File: src/rtl/lsu_pkg.sv
// Shared types and constants for the load/store controller.
// Optional feature macro: MISALIGN_SPLIT_EN (see lsu_mem_ctrl).
package lsu_pkg;

   typedef enum logic [1:0] {
      IDLE   = 2'd0,
      ACCESS = 2'd1,
      SPLIT  = 2'd2,
      RESP   = 2'd3
   } lsu_state_e;

   // RV32I funct3 codes for loads and stores
   localparam logic [2:0] F3_B  = 3'b000;
   localparam logic [2:0] F3_H  = 3'b001;
   localparam logic [2:0] F3_W  = 3'b010;
   localparam logic [2:0] F3_BU = 3'b100;
   localparam logic [2:0] F3_HU = 3'b101;

   // Memory length codes; they coincide with funct3[1:0] of every legal access
   localparam logic [1:0] LEN_BYTE = 2'b00;
   localparam logic [1:0] LEN_HALF = 2'b01;
   localparam logic [1:0] LEN_WORD = 2'b10;

   // True when funct3 names a supported access for the given direction
   function automatic logic f3_legal(input logic wr, input logic [2:0] f3);
      if (wr) begin
         return (f3 == F3_B) || (f3 == F3_H) || (f3 == F3_W);
      end
      return (f3 == F3_B) || (f3 == F3_H) || (f3 == F3_W) ||
             (f3 == F3_BU) || (f3 == F3_HU);
   endfunction

   // True when a half/word access is not naturally aligned
   function automatic logic is_misaligned(input logic [2:0] f3, input logic [1:0] lsb);
      case (f3[1:0])
         LEN_HALF: return lsb[0];
         LEN_WORD: return lsb != 2'b00;
         default:  return 1'b0;
      endcase
   endfunction

endpackage

File: src/rtl/lsu_load_extend.sv
// Sign/zero extension of assembled load bytes according to funct3.
// Used for both the aligned and the byte-split load paths.
module lsu_load_extend
   import lsu_pkg::*;
(
   input  logic [2:0]  funct3,
   input  logic [31:0] raw,
   output logic [31:0] data
);

   // Extend the low byte/half from its top bit for signed loads, zero-fill for unsigned
   always_comb begin
      case (funct3)
         F3_B:    data = {{24{raw[7]}}, raw[7:0]};
         F3_H:    data = {{16{raw[15]}}, raw[15:0]};
         F3_BU:   data = {24'h0, raw[7:0]};
         F3_HU:   data = {16'h0, raw[15:0]};
         default: data = raw;
      endcase
   end

endmodule

File: src/rtl/lsu_mem_ctrl.sv
// Load/store controller between the memory pipeline stage and memory2c.
// One request per handshake, one single-cycle response pulse per request.
// Define MISALIGN_SPLIT_EN to split misaligned half/word accesses into
// sequential byte accesses; otherwise they are rejected with a fault.
module lsu_mem_ctrl
   import lsu_pkg::*;
#(
   parameter int ADDR_W = 32
) (
   input  logic              clk,
   input  logic              rst_n,
   input  logic              req_valid,
   output logic              req_ready,
   input  logic              req_wr,
   input  logic [2:0]        req_funct3,
   input  logic [ADDR_W-1:0] req_addr,
   input  logic [31:0]       req_wdata,
   output logic              resp_valid,
   output logic [31:0]       resp_rdata,
   output logic              resp_fault,
   output logic              mem_en,
   output logic              mem_wr,
   output logic [ADDR_W-1:0] mem_addr,
   output logic [1:0]        mem_length,
   output logic              mem_sign,
   output logic [31:0]       mem_wdata,
   input  logic [31:0]       mem_rdata
);

   lsu_state_e        state_q, state_d;
   logic              wr_q;
   logic [2:0]        f3_q;
   logic [ADDR_W-1:0] addr_q;
   logic [31:0]       wdata_q;
   logic [31:0]       raw_q;
   logic              fault_q;
   logic [31:0]       ext_data;

   logic accept;
   logic req_illegal;
   logic req_misal;
   logic req_fault;

   assign accept      = (state_q == IDLE) && req_valid;
   assign req_illegal = !f3_legal(req_wr, req_funct3);
   assign req_misal   = is_misaligned(req_funct3, req_addr[1:0]);

`ifdef MISALIGN_SPLIT_EN
   logic [1:0] idx_q;
   logic       split_last;

   assign req_fault  = req_illegal;
   assign split_last = (idx_q == ((f3_q[1:0] == LEN_WORD) ? 2'd3 : 2'd1));
`else
   assign req_fault  = req_illegal || req_misal;
`endif

   // State register; the async reset also drops every mem_* output at once
   // since they are decoded from the state alone
   always_ff @(posedge clk or negedge rst_n) begin
      // NOTE: clocked state uses non-blocking assignments so every flop samples
      // pre-edge values regardless of process ordering.
      if (!rst_n) state_q <= IDLE;
      else        state_q <= state_d;
   end

   // Request capture and load-data assembly
   always_ff @(posedge clk or negedge rst_n) begin
      if (!rst_n) begin
         wr_q    <= 1'b0;
         f3_q    <= 3'b000;
         addr_q  <= '0;
         wdata_q <= 32'h0;
         raw_q   <= 32'h0;
         fault_q <= 1'b0;
      end else if (accept) begin
         wr_q    <= req_wr;
         f3_q    <= req_funct3;
         addr_q  <= req_addr;
         wdata_q <= req_wdata;
         raw_q   <= 32'h0;
         fault_q <= req_fault;
      end else if (state_q == ACCESS && !wr_q) begin
         raw_q <= mem_rdata;
`ifdef MISALIGN_SPLIT_EN
      end else if (state_q == SPLIT && !wr_q) begin
         raw_q[{idx_q, 3'b000} +: 8] <= mem_rdata[7:0];
`endif
      end
   end

`ifdef MISALIGN_SPLIT_EN
   // Byte index within a split access, restarted on every accept
   always_ff @(posedge clk or negedge rst_n) begin
      if (!rst_n)                  idx_q <= 2'd0;
      else if (accept)             idx_q <= 2'd0;
      else if (state_q == SPLIT)   idx_q <= idx_q + 2'd1;
   end
`endif

   // Next-state decode
   always_comb begin
      // NOTE: every combinational output gets a default first so no path can
      // leave it unassigned and infer a latch.
      state_d = state_q;
      case (state_q)
         IDLE: begin
            if (req_valid) begin
               if (req_fault)      state_d = RESP;
`ifdef MISALIGN_SPLIT_EN
               else if (req_misal) state_d = SPLIT;
`endif
               else                state_d = ACCESS;
            end
         end
         ACCESS: state_d = RESP;
`ifdef MISALIGN_SPLIT_EN
         SPLIT: if (split_last) state_d = RESP;
`endif
         RESP:    state_d = IDLE;
         default: state_d = IDLE;
      endcase
   end

   lsu_load_extend u_load_extend (
      .funct3 (f3_q),
      .raw    (raw_q),
      .data   (ext_data)
   );

   // Output decode: memory port only active in ACCESS/SPLIT, response only in RESP
   always_comb begin
      req_ready  = (state_q == IDLE);
      resp_valid = (state_q == RESP);
      resp_fault = (state_q == RESP) && fault_q;
      resp_rdata = ((state_q == RESP) && !wr_q && !fault_q) ? ext_data : 32'h0;
      mem_en     = 1'b0;
      mem_wr     = 1'b0;
      mem_addr   = '0;
      mem_length = LEN_BYTE;
      mem_sign   = 1'b0;
      mem_wdata  = 32'h0;
      case (state_q)
         ACCESS: begin
            mem_en     = 1'b1;
            mem_wr     = wr_q;
            mem_addr   = addr_q;
            mem_length = f3_q[1:0];
            mem_sign   = !wr_q && !f3_q[2];
            mem_wdata  = wdata_q;
         end
`ifdef MISALIGN_SPLIT_EN
         SPLIT: begin
            mem_en     = 1'b1;
            mem_wr     = wr_q;
            mem_addr   = addr_q + ADDR_W'(idx_q);
            mem_wdata  = {24'h0, wdata_q[{idx_q, 3'b000} +: 8]};
         end
`endif
         default: ;
      endcase
   end

endmodule

File: config.mk
export PLATFORM = ihp-sg13g2
export DESIGN_NAME = lsu_mem_ctrl
export DESIGN_NICKNAME = d
export VERILOG_FILES = /design/src/rtl/lsu_pkg.sv /design/src/rtl/lsu_load_extend.sv /design/src/rtl/lsu_mem_ctrl.sv
export SDC_FILE = /design/constraint.sdc
export NUM_CORES = 1
export LEC_CHECK = 0
export BUFFER_PORTS_ARGS = -buffer_cell sg13g2_buf_4
export CAP_MARGIN = 20
export CORE_AREA = 18 18 210 232
export CTS_BUF_LIST = sg13g2_buf_8
export DETAILED_ROUTE_END_ITERATION = 6
export DIE_AREA = 0 0 228 250
export PLACE_DENSITY = 0.49
export REMOVE_ABC_BUFFERS = 1
export SLEW_MARGIN = 40
export SYNTH_ARGS = -nofsm -noshare
export SYNTH_HDL_FRONTEND = slang
export SYNTH_HIERARCHICAL = 1
export SYNTH_SLANG_ARGS = --single-unit
File: constraint.sdc
create_clock -name clk -period 1 [get_ports clk]
set_input_delay 0.2 -clock clk [delete_from_list [all_inputs] [get_ports clk]]
set_output_delay 0.2 -clock clk [all_outputs]
set_load 0.01 [all_outputs]
==> impl_metrics.json <==
{
  "final_max_slew_viol_count": 0,
  "grt_pass1_vias": 4934,
  "dp_hpwl_um": 20700,
  "hp-class": "in2reg",
  "yosysWarnings": 4,
  "die_y_um": 250,
  "worstMarginPinSlew_ns": 0.227,
  "p_clk_frac": 0.104,
  "overflow": 0,
  "io_pins": 207,
  "wire_per_inst_um": 32.3,
  "final_cell_mix": "167 x buf_4, 97 x and2_1, 97 x dfrbpq_1",
  "postSynthCellCount": 478,
  "slowest_delay_ns": 0.22,
  "antenna_found_initial": 0,
  "p_comb_frac": 0.482,
  "critPathSlowestCell": "mux2_2",
  "antenna_cells": 0,
  "core_sq_um": 40500,
  "crit_path_max_fanout": 8,
  "synth-compound-area-share": 0.0810,
  "cts_root_buffer": "buf_8",
  "min_period_ns": 1.25,
  "syn_area_per_cell_sq_um": 20.8,
  "crit_family": "multiplexers",
  "power.internal_mw": 16.8,
  "drtIter0Drc": 185,
  "detail-route-antenna-nets": 0,
  "finClkSkew_ns": 0.00536,
  "synth.distinct_cells": 23,
  "start_kind": "flop",
  "drv_fanout": 1,
  "ir_drop_mv": 18.9,
  "via_count": 4319,
  "start_util": 0.246,
  "cpMostUsedCell": "buf_8",
  "wl_metal3_um": 12000,
  "violations": "fanout limit, setup timing",
  "cts_buffers": 17,
  "p_sw_frac": 0.242,
  "syn_area_sq_um": 9960,
  "finalSetupViolations": 126,
  "grt_start_max_net_pins": 17,
  "clk_latency_ns": 0.23,
  "pre_cts_ws_ns": -0.0666,
  "synth_comb_area_leader": "simple AND/OR/NAND/NOR gates",
  "area_growth_pct": 54.2,
  "required_ns": 0.80,
  "die_area_sq_um": 57000,
  "drive_gt1_frac": 0.437,
  "htreeDepth": 4,
  "crit_type": "reg2out",
  "clockBufferDepth": 2,
  "hold_viol": 0,
  "grt_use_total": 0.0592,
  "switchingPower_mw": 5.36,
  "max_freq_mhz": 801,
  "synth_simple_gate_area_frac": 0.162,
  "grt_pass1_wl_um": 37600,
  "yosys_register_bits": 103,
  "p_seq_frac": 0.414,
  "status": "complete, but fails checks",
  "wl_um": 25500,
  "gp_congestion": 0.574,
  "rsz0062_at_grt": "yes",
  "critPathArrivalTime_ns": 1.05,
  "clk_pin_slew_ns": 0.03,
  "utilization": 0.379,
  "post-route-period-util": 1.25,
  "num_rows": 56,
  "hold_ws_ns": 0.150,
  "cts_tree": "built",
  "synth.yosys.seq_area_share": 0.506,
  "pwr_density_cell_nw_per_um2": 1440,
  "muxShareOfSynthArea": 0.142,
  "via_per_inst": 5.47,
  "port_buffers": 206,
  "endpoint_kind": "output port",
  "final_common_cell": "buf_4",
  "drcViolationCount": 0,
  "die_w_um": 228,
  "slew_headroom": 0.910,
  "synth_xor_area_frac": 0,
  "fin_area_sq_um": 15400,
  "firstDrtPassIters": 4,
  "wl_metal2_um": 13400,
  "fin_ws_ns": -0.248,
  "place_area_sq_um": 13100,
  "finalNetCount": 885,
  "drv_cap": 0,
  "crit_buf_inv": 2,
  "n_tap_cell": 0,
  "p_leak_nw": 1750,
  "wl_metal4_um": 52,
  "crit_chain": "mux2_2 > buf_8 > a21o_1 > and2_1 > buf_8",
  "cts_sinks": 103
}
-- cells in the mapped netlist --
| cell type | count | share of area |
|---|---|---|
| inv_4 | 1 | 0.0011 |
| nor3_1 | 1 | 0.00091 |
| a21oi_1 | 32 | 0.029 |
| nor2b_1 | 1 | 0.00091 |
| nand3b_1 | 32 | 0.041 |
| buf_8 | 8 | 0.019 |
| mux2_2 | 1 | 0.0020 |
| nand2_1 | 1 | 0.00073 |
| buf_16 | 13 | 0.059 |
| nor2_1 | 4 | 0.0029 |
| mux2_1 | 77 | 0.14 |
| a21o_1 | 16 | 0.020 |
| and2_1 | 119 | 0.11 |
| and2_2 | 1 | 0.0011 |
| nor2_2 | 3 | 0.0033 |
| nand2b_2 | 1 | 0.0015 |
| nor4_1 | 1 | 0.0011 |
| buf_2 | 7 | 0.0064 |
| dfrbpq_1 | 103 | 0.51 |
| o21ai_1 | 33 | 0.030 |
| a221oi_1 | 1 | 0.0015 |
| buf_4 | 10 | 0.015 |
| buf_1 | 12 | 0.0087 |
-- per-stage QoR --
step	TNS, ns	instances	power (mW)
floorplan	-71.49	428	12.9
global placement	-0.635	733	16.9
detailed placement	-1.54	733	17.0
CTS	-22.24	773	21.1
global route	-32.92	789	23.3
finish	-21.30	789	22.2
-- cell type report --
type / count / area, sq um
clock inverter: 9 / 49.0
fill: 2501 / 25200
sequential: 103 / 5060
clock buffer: 17 / 401
inverter: 1 / 18.1
timing repair buffer: 335 / 5950
multi-input combinational: 324 / 3890
-- power by group through the flow --
| stage | combinational [mW] | clock (mW) | sequential, mW |
|---|---|---|---|
| 6_report | 10.7 | 2.31 | 9.18 |
| 5_1_grt | 11.4 | 2.53 | 9.38 |
| 4_1_cts | 9.49 | 2.40 | 9.19 |
| 3_5_place_dp | 7.82 | 0 | 9.23 |
| 3_3_place_gp | 7.74 | 0 | 9.20 |
| 2_1_floorplan | 3.74 | 0 | 9.12 |
-- kinds of logic after synthesis --
family                 count (synthesis)
AND/OR/NAND/NOR                      164
flip-flops                           103
multiplexers                          78
buffers and inverters                 51
AO/OA/AOI/OAI                         82
-- worst paths after layout --
path                                    from             end  slack, ns  depth (start not counted)
max in group asynchronous              rst_n       raw_q[20]       0.41                          3
worst max-delay path                 f3_q[0]  resp_rdata[29]      -0.25                          5
worst min-delay path            mem_rdata[3]        raw_q[3]       0.15                          3
worst min register to register     raw_q[16]       raw_q[16]       0.30                          2
worst max register to register    state_q[1]       raw_q[27]      -0.09                          8
min in group asynchronous              rst_n      addr_q[30]       0.22                          1
-- registers in the layout, summed over array words and instances, names as in the netlist --
name / cells
addr_q: 32
raw_q: 32
wdata_q: 32
f3_q: 3
state_q: 2
fault_q: 1
wr_q: 1
-- repair_timing --
| item | in CTS | in global routing |
|---|---|---|
| setup buffers | 15 | 20 |
| endpoints found under the setup margin | 123 | 193 |
| hold endpoints to repair | 0 | 0 |
| hold buffers | 0 | 0 |
| pin swaps | 25 | 40 |
| gates resized for setup | 95 | 79 |
-- worst reg2reg max path, delay by kind of cell (launching register included) --
kind / cells / stage delay, ns
AND/OR/NAND/NOR: 1 / 0.16
buffers and inverters: 5 / 0.40
flip-flops: 1 / 0.19
AO/OA/AOI/OAI: 2 / 0.21
-- routing by layer --
metal,part of all wire,vias up,global-route usage
Metal1,-,2324,-
Metal2,0.53,1980,0.139
Metal3,0.47,15,0.101
Metal4,0.0020,0,0
Metal5,0,-,0
(Power assumes the default switching activity.)
